Note: the PDK is modified. The flow below ran on IHP SG13G2 with a modified .lib file, in which the cells' delays, pin capacitances and power were randomly rescaled. The results are therefore not those of the original IHP SG13G2. The other PDK files (.lef, .gds, wire RC) are unchanged.

$ cat config.mk
export PLATFORM = ihp-sg13g2
export DESIGN_NAME = bist_vector_gen
export DESIGN_NICKNAME = d
export VERILOG_FILES = /design/src/rtl/bist_vector_gen.sv
export SDC_FILE = /design/constraint.sdc
export NUM_CORES = 1
export LEC_CHECK = 0
export BUFFER_PORTS_ARGS = -buffer_cell sg13g2_buf_2
export CAP_MARGIN = 20
export CELL_PAD_IN_SITES_DETAIL_PLACEMENT = 2
export CELL_PAD_IN_SITES_GLOBAL_PLACEMENT = 2
export CORE_AREA = 22 22 85 88
export DETAILED_ROUTE_END_ITERATION = 10
export DIE_AREA = 0 0 107 110
export LIB_FILES = /design/modified/sg13g2_stdcell_typ_1p20V_25C.lib
export PLACE_DENSITY_LB_ADDON = 0.1
export SYNTH_ARGS = -nofsm -noshare
export SYNTH_HDL_FRONTEND = slang
export SYNTH_SLANG_ARGS = --single-unit
$ cat constraint.sdc
create_clock -name clk -period 2.6 [get_ports clk]
set_input_delay 0.13 -clock clk [delete_from_list [all_inputs] [get_ports clk]]
set_output_delay 0.13 -clock clk [all_outputs]
set_load 0.02 [all_outputs]
$ cat src/rtl/bist_vector_gen.sv
// bist_vector_gen: walks every operand pair, holding each for SETTLE+1 cycles.
module bist_vector_gen #(
  parameter int WIDTH = 1,
  parameter int SETTLE = 1
) (
  input  logic               clk,
  input  logic               rst_n,
  input  logic               clear,
  input  logic               en,
  output logic [2*WIDTH-1:0] vec,
  output logic               strobe,
  output logic               last
);
  localparam int VW = 2*WIDTH;
  logic [3:0] s;
  assign strobe = s == 4'(SETTLE);
  assign last = &vec;
  // the final vector is held so the operands stay visible after the run
  always_ff @(posedge clk) begin
    if (!rst_n || clear) begin
      vec <= '0;
      s <= '0;
    end else if (en) begin
      s <= strobe ? '0 : s + 4'd1;
      if (strobe && !last) vec <= vec + VW'(1);
    end
  end
endmodule

$ cat ihp-sg13g2_excerpts/config.mk
# Some lines of ihp-sg13g2/config.mk
# The design's config.mk overrides what is set with ?=.
export DONT_USE_CELLS += \
sg13g2_lgcp_1 \
sg13g2_sighold \
sg13g2_slgcp_1 \
sg13g2_dfrbp_2
export IO_PLACER_V ?= Metal2
export IO_PLACER_H ?= Metal3
export MIN_ROUTING_LAYER    ?= Metal2
export MAX_ROUTING_LAYER    ?= Metal5
$ cat ihp-sg13g2_excerpts/tech.lef
# Some lines of ihp-sg13g2/lef/sg13g2_tech.lef
LAYER Metal1
  TYPE ROUTING ;
  DIRECTION HORIZONTAL ;
  PITCH 0.42 ;
  WIDTH 0.16 ;
END Metal1
LAYER Metal2
  TYPE ROUTING ;
  DIRECTION VERTICAL ;
  PITCH 0.48 ;
  WIDTH 0.20 ;
END Metal2
LAYER Metal3
  TYPE ROUTING ;
  DIRECTION HORIZONTAL ;
  PITCH 0.42 ;
  WIDTH 0.20 ;
END Metal3
LAYER Metal4
  TYPE ROUTING ;
  DIRECTION VERTICAL ;
  PITCH 0.48 ;
  WIDTH 0.20 ;
END Metal4
LAYER Metal5
  TYPE ROUTING ;
  DIRECTION HORIZONTAL ;
  PITCH 0.42 ;
  WIDTH 0.20 ;
END Metal5
# Some lines of ihp-sg13g2/lef/sg13g2_stdcell.lef
SITE CoreSite
  CLASS CORE ;
  SIZE 0.48 BY 3.78 ;
END CoreSite
$ cat ihp-sg13g2_excerpts/setRC.tcl
# Some lines of ihp-sg13g2/setRC.tcl
# Resistance in kohm and capacitance in pF, per um of wire. Final timing uses extracted values instead.
set_layer_rc -layer Metal2 -resistance 2.53519E-03 -capacitance 1.69121E-04
set_layer_rc -layer Metal3 -resistance 1.54329E-03 -capacitance 1.82832E-04
set_layer_rc -layer Metal4 -resistance 6.31424E-04 -capacitance 1.66454E-04
set_layer_rc -layer Metal5 -resistance 6.84051E-04 -capacitance 8.57431E-05
set_wire_rc -signal -resistance 2.07259E-03 -capacitance 1.73072E-04
set_wire_rc -clock -resistance 2.48603E-03 -capacitance 1.44812E-04
$ cat ihp-sg13g2_excerpts/modified/cells.lib
/* Modified .lib (not the original IHP SG13G2 values) */
/* Excerpt of the modified library that the flow read. Cells: for some kinds of gate, the type with
   the most total area after synthesis of the first run. Some cells of the worst setup path after
   synthesis of the first run are included. Some of that path's arcs have their delay table, with
   only the index points near the path's slews and loads. Of an arc's conditions, only those that
   set its delay on the path are kept. Further tables are examples, with their first few index
   points only. Other cells, attributes and tables are omitted. */
/* /design/modified/sg13g2_stdcell_typ_1p20V_25C.lib (modified) */
library (sg13g2_stdcell_typ_1p20V_25C) {
  delay_model : table_lookup;
  capacitive_load_unit (1,pf);
  leakage_power_unit : "1pW";
  time_unit : "1ns";
  voltage_unit : "1V";
  nom_voltage : 1.2;
  power_lut_template (POWER_7x7ds1) {
    variable_1 : input_transition_time;
    variable_2 : total_output_net_capacitance;
  }
  lu_table_template (TIMING_DELAY_7x7ds1) {
    variable_1 : input_net_transition;
    variable_2 : total_output_net_capacitance;
  }
  power_lut_template (passive_POWER_7x1ds1) {
    variable_1 : input_transition_time;
  }
  cell (sg13g2_a21oi_1) {
    area : 9.072;
    cell_leakage_power : 135.083;
    pin (Y) {
      direction : "output";
      function : "!((A1*A2)+B1)";
    }
    pin (A1) {
      direction : "input";
      capacitance : 0.002381;
    }
    pin (A2) {
      direction : "input";
      capacitance : 0.0024091;
    }
    pin (B1) {
      direction : "input";
      capacitance : 0.00227385;
    }
  }
  cell (sg13g2_a221oi_1) {
    area : 14.5152;
    pin (Y) {
      direction : "output";
      function : "!((A1*A2)+(B1*B2)+C1)";
      timing () {
        related_pin : "B2";
        timing_sense : negative_unate;
        timing_type : combinational;
        when : "(A1 * !A2 * B1 * !C1)";
        cell_fall (TIMING_DELAY_7x7ds1) {
          index_1 ("0.174, 0.3294, 0.6408, 1.263");
          index_2 ("0.001, 0.0234");
          values ( \
            "0.184782, 0.395096", \
            "0.238048, 0.494469", \
            "0.311696, 0.651336", \
            "0.406465, 0.882972" \
          );
        }
      }
    }
    pin (A1) {
      direction : "input";
      capacitance : 0.00234357;
    }
    pin (A2) {
      direction : "input";
      capacitance : 0.00237195;
    }
    pin (B1) {
      direction : "input";
      capacitance : 0.00231038;
    }
    pin (B2) {
      direction : "input";
      capacitance : 0.00238627;
    }
    pin (C1) {
      direction : "input";
      capacitance : 0.00225616;
    }
  }
  cell (sg13g2_dfrbpq_1) {
    area : 48.9888;
    cell_leakage_power : 382.887;
    pin (Q) {
      direction : "output";
      function : "IQ";
      timing () {
        related_pin : "CLK";
        timing_sense : non_unate;
        timing_type : rising_edge;
        cell_fall (TIMING_DELAY_7x7ds1) {
          index_1 ("0.0186, 0.0966, 0.174");
          index_2 ("0.001, 0.0234");
          values ( \
            "0.189771, 0.257215", \
            "0.23603, 0.303629", \
            "0.267128, 0.334692" \
          );
        }
      }
    }
    pin (CLK) {
      direction : "input";
      capacitance : 0.00238192;
      internal_power () {
        rise_power (passive_POWER_7x1ds1) {
          index_1 ("0.0186, 0.0966, 0.174");
          values ( \
            "0.0134771, 0.0130058, 0.013038" \
          );
        }
      }
    }
    pin (D) {
      direction : "input";
      capacitance : 0.00122087;
    }
    pin (RESET_B) {
      direction : "input";
      capacitance : 0.00437453;
    }
    ff (IQ,IQN) {
      clear : "RESET_B'";
      clocked_on : "CLK";
      next_state : "D";
    }
  }
  cell (sg13g2_inv_1) {
    area : 5.4432;
    cell_leakage_power : 44.7323;
    pin (Y) {
      direction : "output";
      function : "!(A)";
      timing () {
        related_pin : "A";
        timing_sense : negative_unate;
        timing_type : combinational;
        cell_rise (TIMING_DELAY_7x7ds1) {
          index_1 ("0.0186, 0.0966");
          index_2 ("0.001, 0.0234, 0.039");
          values ( \
            "0.0304358, 0.125647, 0.189643", \
            "0.0589534, 0.188521, 0.255066" \
          );
        }
      }
    }
    pin (A) {
      direction : "input";
      capacitance : 0.00203589;
    }
  }
  cell (sg13g2_nand2b_1) {
    area : 9.072;
    cell_leakage_power : 78.457;
    pin (Y) {
      direction : "output";
      function : "!(!A_N*B)";
      timing () {
        related_pin : "A_N";
        timing_sense : positive_unate;
        timing_type : combinational;
        cell_rise (TIMING_DELAY_7x7ds1) {
          index_1 ("0.0186, 0.0966, 0.174");
          index_2 ("0.001, 0.0234, 0.039");
          values ( \
            "0.0890737, 0.201033, 0.275454", \
            "0.146104, 0.259039, 0.33378", \
            "0.182072, 0.29604, 0.370663" \
          );
        }
      }
    }
    pin (A_N) {
      direction : "input";
      capacitance : 0.00237671;
    }
    pin (B) {
      direction : "input";
      capacitance : 0.00320689;
    }
  }
  cell (sg13g2_nor2_1) {
    area : 7.2576;
    cell_leakage_power : 69.6557;
    pin (Y) {
      direction : "output";
      function : "!(A+B)";
      internal_power () {
        related_pin : "B";
        rise_power (POWER_7x7ds1) {
          index_1 ("0.0186, 0.0966, 0.174");
          index_2 ("0.001, 0.0234");
          values ( \
            "0.0025335, 0.00300736", \
            "0.00243888, 0.00272008", \
            "0.00261365, 0.00269499" \
          );
        }
      }
    }
    pin (A) {
      direction : "input";
      capacitance : 0.0022197;
    }
    pin (B) {
      direction : "input";
      capacitance : 0.00213091;
    }
  }
  cell (sg13g2_nor3_1) {
    area : 9.072;
    pin (Y) {
      direction : "output";
      function : "!(A+B+C)";
      timing () {
        related_pin : "C";
        timing_sense : negative_unate;
        timing_type : combinational;
        cell_rise (TIMING_DELAY_7x7ds1) {
          index_1 ("0.0186, 0.0966");
          index_2 ("0.001, 0.0234");
          values ( \
            "0.098946, 0.460625", \
            "0.14387, 0.513576" \
          );
        }
      }
    }
    pin (A) {
      direction : "input";
      capacitance : 0.00219802;
    }
    pin (B) {
      direction : "input";
      capacitance : 0.00220625;
    }
    pin (C) {
      direction : "input";
      capacitance : 0.00211609;
    }
  }
  cell (sg13g2_o21ai_1) {
    area : 9.072;
    cell_leakage_power : 93.7136;
    pin (Y) {
      direction : "output";
      function : "!((A1+A2)*B1)";
      timing () {
        related_pin : "A1";
        timing_sense : negative_unate;
        timing_type : combinational;
        cell_rise (TIMING_DELAY_7x7ds1) {
          index_1 ("0.0186, 0.0966");
          index_2 ("0.001, 0.0234");
          values ( \
            "0.098257, 0.328732", \
            "0.140162, 0.376367" \
          );
        }
      }
    }
    pin (A1) {
      direction : "input";
      capacitance : 0.00300068;
    }
    pin (A2) {
      direction : "input";
      capacitance : 0.00297313;
    }
    pin (B1) {
      direction : "input";
      capacitance : 0.00285657;
    }
  }
  cell (sg13g2_or2_2) {
    area : 10.8864;
    pin (X) {
      direction : "output";
      function : "(A+B)";
      timing () {
        related_pin : "A";
        timing_sense : positive_unate;
        timing_type : combinational;
        cell_fall (TIMING_DELAY_7x7ds1) {
          index_1 ("0.0186, 0.0966");
          index_2 ("0.001, 0.0468");
          values ( \
            "0.13986, 0.230861", \
            "0.175421, 0.267027" \
          );
        }
      }
    }
    pin (A) {
      direction : "input";
      capacitance : 0.00206312;
    }
    pin (B) {
      direction : "input";
      capacitance : 0.00191825;
    }
  }
  cell (sg13g2_or3_2) {
    area : 14.5152;
    cell_leakage_power : 100.527;
    pin (X) {
      direction : "output";
      function : "(A+B+C)";
    }
    pin (A) {
      direction : "input";
      capacitance : 0.00217198;
    }
    pin (B) {
      direction : "input";
      capacitance : 0.00211809;
    }
    pin (C) {
      direction : "input";
      capacitance : 0.00201324;
    }
  }
  cell (sg13g2_tiehi) {
    area : 7.2576;
    cell_leakage_power : 47.6142;
    pin (L_HI) {
      direction : "output";
      function : "1";
    }
  }
  cell (sg13g2_xor2_1) {
    area : 14.5152;
    cell_leakage_power : 160.791;
    pin (X) {
      direction : "output";
      function : "(A^B)";
      timing () {
        related_pin : "A";
        timing_sense : non_unate;
        timing_type : combinational;
        cell_rise (TIMING_DELAY_7x7ds1) {
          index_1 ("0.0186, 0.0966");
          index_2 ("0.001, 0.0234");
          values ( \
            "0.0968982, 0.314601", \
            "0.14411, 0.369216" \
          );
        }
      }
      internal_power () {
        related_pin : "B";
        rise_power (POWER_7x7ds1) {
          index_1 ("0.0186, 0.0966, 0.174");
          index_2 ("0.001, 0.0234");
          values ( \
            "0.00697626, 0.00656519", \
            "0.00629211, 0.0062376", \
            "0.0061393, 0.00616009" \
          );
        }
      }
    }
    pin (A) {
      direction : "input";
      capacitance : 0.00603253;
    }
    pin (B) {
      direction : "input";
      capacitance : 0.00539239;
    }
  }
}
The following results are with the modified .lib, not the original.
The excerpt's cells in the synthesized netlist of the first run
{ "synth_cells_by_type": {"columns": ["cell_type", "count", "area_um2"], "rows": [
  ["dfrbpq_1", 6, 293.9],
  ["nor2_1", 4, 29.0],
  ["xor2_1", 2, 29.0],
  ["inv_1", 4, 21.8],
  ["a21oi_1", 2, 18.1],
  ["nand2b_1", 2, 18.1],
  ["nor3_1", 2, 18.1],
  ["a221oi_1", 1, 14.5],
  ["or3_2", 1, 14.5],
  ["or2_2", 1, 10.9],
  ["o21ai_1", 1, 9.1],
  ["tiehi", 1, 7.3],
  ["types not in the excerpt (5)", 5, 56.2],
  ["all cells", 32, 540.7]
]} }

Worst setup path after synthesis of the first run, arc by arc
Ideal clock, no wire load.
{ "synth_launch": {"path_kind": "flip-flop to flip-flop", "launch_clock_arrival_ns": 0.0000} }
{ "synth_path_arcs": {"columns": ["cell_type", "arc", "edge_in_out", "input_slew_ns", "fanout", "output_load_pF", "cell_delay_ns", "t_out_ns"], "rows": [
  ["dfrbpq_1", "CLK -> Q", "rise -> fall", 0.0000, 3, 0.0110, 0.2090, 0.2090],
  ["or2_2", "A -> X", "fall -> fall", 0.0532, 4, 0.0093, 0.1722, 0.3812],
  ["nor3_1", "C -> Y", "fall -> rise", 0.0495, 2, 0.0224, 0.4659, 0.8471],
  ["a221oi_1", "B2 -> Y", "rise -> fall", 0.5621, 1, 0.0012, 0.2964, 1.1434]
]} }
{ "synth_path_end": {"arrival_time_ns": 1.1434, "required_time_ns": 2.3662, "setup_slack_ns": 1.2228} }

The following results are with the modified .lib, not the original.
==> results of run 1 <==
[per-layer routing]
metal | vias to the layer above | global-route usage [%]
Metal1 | 136 | -
Metal2 | 104 | 3.350
Metal3 | 0 | 2.834
Metal4 | 0 | 0
Metal5 | - | 0
[flip-flops by register name (all words and copies together), names as in the netlist]
signal,cells
s,4
vec,2
[cell type report]
class,instances,area [um2],area share [%]
Inverter,4,21.77,3.261
Sequential cell,6,293.9,44.02
Tie cell,6,43.55,6.522
Multi-Input combinational cell,21,217.7,32.61
Timing Repair Buffer,7,63.50,9.511
Clock buffer,3,27.22,4.076
[logic make-up after synthesis]
family          Yosys count  share of synthesized area [%]
xor+xnor                  3                          8.054
flops                     6                          54.36
simple gates             14                          24.50
compound gates            4                          7.718
other cells               1                          1.342
buf+inv                   4                          4.027
[worst paths after layout]
check                             from  endpoint  slack (ns)  cells after the start
worst max-delay path              s[2]    strobe        1.28                      3
worst min-delay path                en      s[0]        0.27                      3
worst max register to register    s[0]    vec[0]        1.44                      3
worst min register to register  vec[1]    vec[1]        0.46                      2
[per-stage QoR]
stage,hold slack (ns),power (W),setup slack [ns],std cells
2_1_floorplan,0.3230,0.0001604,1.223,37
3_5_place_dp,0.4461,0.0001645,1.440,44
3_3_place_gp,0.4411,0.0001644,1.469,44
4_1_cts,0.2713,0.0002090,1.243,47
6_report,0.2737,0.0002051,1.283,47
5_1_grt,0.3050,0.0002134,1.133,47
[Yosys cell counts]
cell type	n	area [um2]
a21oi_1	2	18.14
a221oi_1	1	14.52
dfrbpq_1	6	293.9
inv_1	4	21.77
nand2b_1	2	18.14
nand3_1	1	9.072
nand3b_1	1	12.70
nand4_1	1	10.89
nor2_1	4	29.03
nor3_1	2	18.14
o21ai_1	1	9.072
or2_1	1	9.072
or2_2	1	10.89
or3_2	1	14.52
tiehi	1	7.258
xnor2_1	1	14.52
xor2_1	2	29.03
[worst register-to-register path, stage delays in order (launching register included)]
cell	delay [ns]
dfrbpq_1	0.29
nand3b_1	0.24
or2_1	0.17
a221oi_1	0.24
[power breakdown]
| part | internal, W | switching (W) |
|---|---|---|
| combinational | 0.00000359 | 0.00000454 |
| sequential | 0.000153 | 0.000000680 |
| clock | 0.0000234 | 0.0000200 |
| total | 0.000180 | 0.0000252 |
==> impl_metrics.tcl, run 1 <==
set metrics [dict create \
    wl_metal3_um 568 \
    grt.overflow.total 0 \
    io_buffers 7 \
    max_slew_margin_pct 89.27 \
    outcome "completed" \
    cp_max_fo 4 \
    top_layer_used "Metal3" \
    max_freq_mhz 759.5 \
    final_util_pct 16.52 \
    synth-seq-cells 6 \
    grt_pass1_wl_um 1720 \
    n_fill_cell 316 \
    synth_area_um2 540.7 \
    metal2_length_um 493 \
    clock_skew_ns 0.002071 \
    ir_worst_vdd_mv 0.6780 \
    hold_viol 0 \
    cts_made_buffers 3 \
    min_period_ns 1.317 \
    ys_seq_area_share_pct 54.36 \
    drtPass1Iterations 2 \
    cts_setup_buffers 0 \
    critPathKind "flop to primary output" \
    clkSinkCount 6 \
    tightest_slew_ns 0.2690 \
    critical_path_buf_inv_count 1 \
    cts_root_buffer "buf_2" \
    drv_fanout 0 \
    gp_congestion 0.4857 \
    slowest_delay_ns 0.27 \
    design_area_um2 667.7 \
    die_y_um 110 \
    viasPerCell 5.106 \
    required_ns 2.47 \
    hold_path_class "input pin to flop" \
    setup_viol 0 \
    arrival_ns 1.19 \
    cpMaxStageDelayCell "buf_2" \
    drive_gt1_share_pct 25.53 \
    start_kind "flop" \
    rows 17 \
    cts-resized-gates 0 \
    syn-instance-count 32 \
    ctsHoldBuffers 0 \
    grt_max_degree 7 \
    clockBufferDepth 2 \
    core_mm2 0.004041 \
    end_kind "primary output" \
    area_growth_pct 23.49 \
    cts_tree "built" \
    wirelength_um 1062 \
    synth_area_per_cell_um2 16.90 \
    antenna_cells 0 \
    wl_metal4_um 0 \
    die_area_mm2 0.01177 \
    yosysWarningCount 1 \
    drv_cap 0 \
    critPathTopFamily "simple AND/OR/NAND/NOR gates" \
    ant_nets 0 \
    grt_pass1_vias 298 \
    final_nets 53 \
    synth_cell_types 17 \
    fin_crit_sh_pct 50.64 \
    layout_common_cells "10 x buf_2, 6 x dfrbpq_1, 6 x tiehi" \
    num_vias 240 \
    placed_area_um2 640.5 \
    powerDensity_mw_per_mm2 307.1 \
    initial_utilization_pct 13.38 \
    drc_errors 0 \
    n_tap_cell 0 \
    slew_viol_final 0 \
    die_w_um 107 \
    leakage_nw 171.3 \
    io-pin-count 8 \
    tns_ns 0 \
    cp_cell_sequence "or2_2 > nor3_1 > buf_2" \
    path_clk_slew_ns 0.06 \
    wl_per_cell_um 22.60 \
    antenna_found_initial 0 \
    hpwlAfterDp_um 865.4 \
    drt_iter0_drc 16 \
    htreeDepth 1 \
    rsz0062_at_grt "no" \
    clk_latency_ns 0.23 \
    grtUsageTotal_pct 1.537 \
    final_common_cell "buf_2" \
]
Note: power is estimated with default switching activity, not from simulation.
==> run 2, diff against run 1 <==
Clock period 2.6 ns to 1.2 ns, I/O delays scaled along.
The following results are with the modified .lib, not the original.
==> impl_metrics.tcl, run 2 (synthesis gave the netlist of run 1 again) <==
set metrics [dict create \
    outcome "completed" \
    wl_metal3_um 586 \
    grt_max_degree 7 \
    leakage_nw 168.2 \
    grtUsageTotal_pct 1.546 \
    layout_common_cells "10 x buf_2, 6 x tiehi, 4 x inv_1, 4 x nor2_1, 4 x buf_1" \
    arrival_ns 1.20 \
    critical_path_buf_inv_count 1 \
    final_util_pct 17.69 \
    cts_root_buffer "buf_2" \
    io-pin-count 8 \
    max_slew_margin_pct 87.45 \
    die_y_um 110 \
    largestRegisters "s (4), vec (2)" \
    path_clk_slew_ns 0.06 \
    grt_pass1_wl_um 1828 \
    gp_congestion 0.4847 \
    end_kind "flop" \
    critPathKind "flop to flop" \
    antenna_found_initial 0 \
    finalPower_w 0.0004485 \
    hold_slack_ns 0.2172 \
    io_buffers 7 \
    drv_fanout 0 \
    final_nets 57 \
    clockBufferDepth 2 \
    critPathTopFamily "simple AND/OR/NAND/NOR gates" \
    top_layer_used "Metal4" \
    design_area_um2 714.9 \
    slowest_delay_ns 0.26 \
    cts_tree "built" \
    htreeDepth 1 \
    cp_cell_sequence "nand3b_1 > buf_1 > or3_2 > a21oi_2" \
    cts_made_buffers 3 \
    die_area_mm2 0.01177 \
    multi_input_area_um2 230.4 \
    n_fill_cell 319 \
    ir_worst_vdd_mv 1.266 \
    tightest_slew_ns 0.3146 \
    hold_viol 0 \
    regMostFlops "s" \
    die_w_um 107 \
    cpMaxStageDelayCell "dfrbpq_2" \
    hold_path_class "input pin to flop" \
    grt.overflow.total 0 \
    placed_area_um2 647.7 \
    clock_skew_ns 0.004788 \
    required_ns 1.25 \
    ant_nets 0 \
    max_freq_mhz 871.0 \
    antenna_cells 0 \
    viasPerCell 5.039 \
    drive_gt1_share_pct 33.33 \
    fin_crit_sh_pct 95.68 \
    clk_latency_ns 0.23 \
    wl_per_cell_um 23.76 \
    n_tap_cell 0 \
    wl_metal4_um 6 \
    wirelength_um 1212 \
    clkSinkCount 6 \
    cp_max_fo 5 \
    initial_utilization_pct 13.38 \
    drt_iter0_drc 13 \
    largest_reg_flops 4 \
    area_growth_pct 32.21 \
    drtPass1Iterations 3 \
    final_common_cell "buf_2" \
    hpwlAfterDp_um 946.3 \
    setup_viol 0 \
    rows 17 \
    powerDensity_mw_per_mm2 627.4 \
    core_mm2 0.004041 \
    drv_cap 0 \
    grt_pass1_vias 292 \
    slew_viol_final 0 \
    min_period_ns 1.148 \
    tns_ns 0 \
    metal2_length_um 619 \
    start_kind "flop" \
    seq_area_um2 299.4 \
    drc_errors 0 \
    num_vias 257 \
]
==> run 2: layout make-up <==
type | instances | share of cell area, %
tie cells | 6 | 6.091
flip-flops and latches | 6 | 41.88
inverters | 4 | 3.046
repair buffers | 11 | 12.94
multi-input cells | 21 | 32.23
clock buffers | 3 | 3.807
==> run 2: path summary, 6_finish.rpt <==
kind | startpoint | end | slack (ns) | depth (start not counted)
max reg2reg | s[1] | vec[1] | 0.05 | 4
min | en | s[0] | 0.22 | 3
min reg2reg | s[1] | s[1] | 0.48 | 2
max | s[1] | vec[1] | 0.05 | 4
==> run 2: layer usage <==
layer   up-vias  global-route usage, %
Metal4        0                      0
Metal3        4                  2.707
Metal5        -                      0
Metal2      111                  3.554
Metal1      142                      -
==> run 2: repair_timing <==
action,4_1_cts,5_1_grt
endpoints found under the hold margin,0,0
resized for setup,2,2
hold buffers,0,0
endpoints found under the setup margin,1,2
setup buffers,0,4
pin swaps,1,3
==> run 2: per-stage QoR <==
step	cells	setup slack (ns)
finish	51	0.05184
global route	51	-0.02365
CTS	47	0.03355
detailed placement	44	0.02485
global placement	44	0.07323
floorplan	37	0.09315
==> run 2: report_power, final <==
| group | total [W] | switching (W) | internal [W] |
|---|---|---|---|
| Combinational | 0.0000199 | 0.0000109 | 0.00000903 |
| Sequential | 0.000333 | 0.00000150 | 0.000331 |
| Clock | 0.0000956 | 0.0000446 | 0.0000508 |
==> run 2: worst min-delay path, cell delays in order <==
cell and delay [ns]:
buf_2 0.13, xnor2_1 0.15, nor2_1 0.06
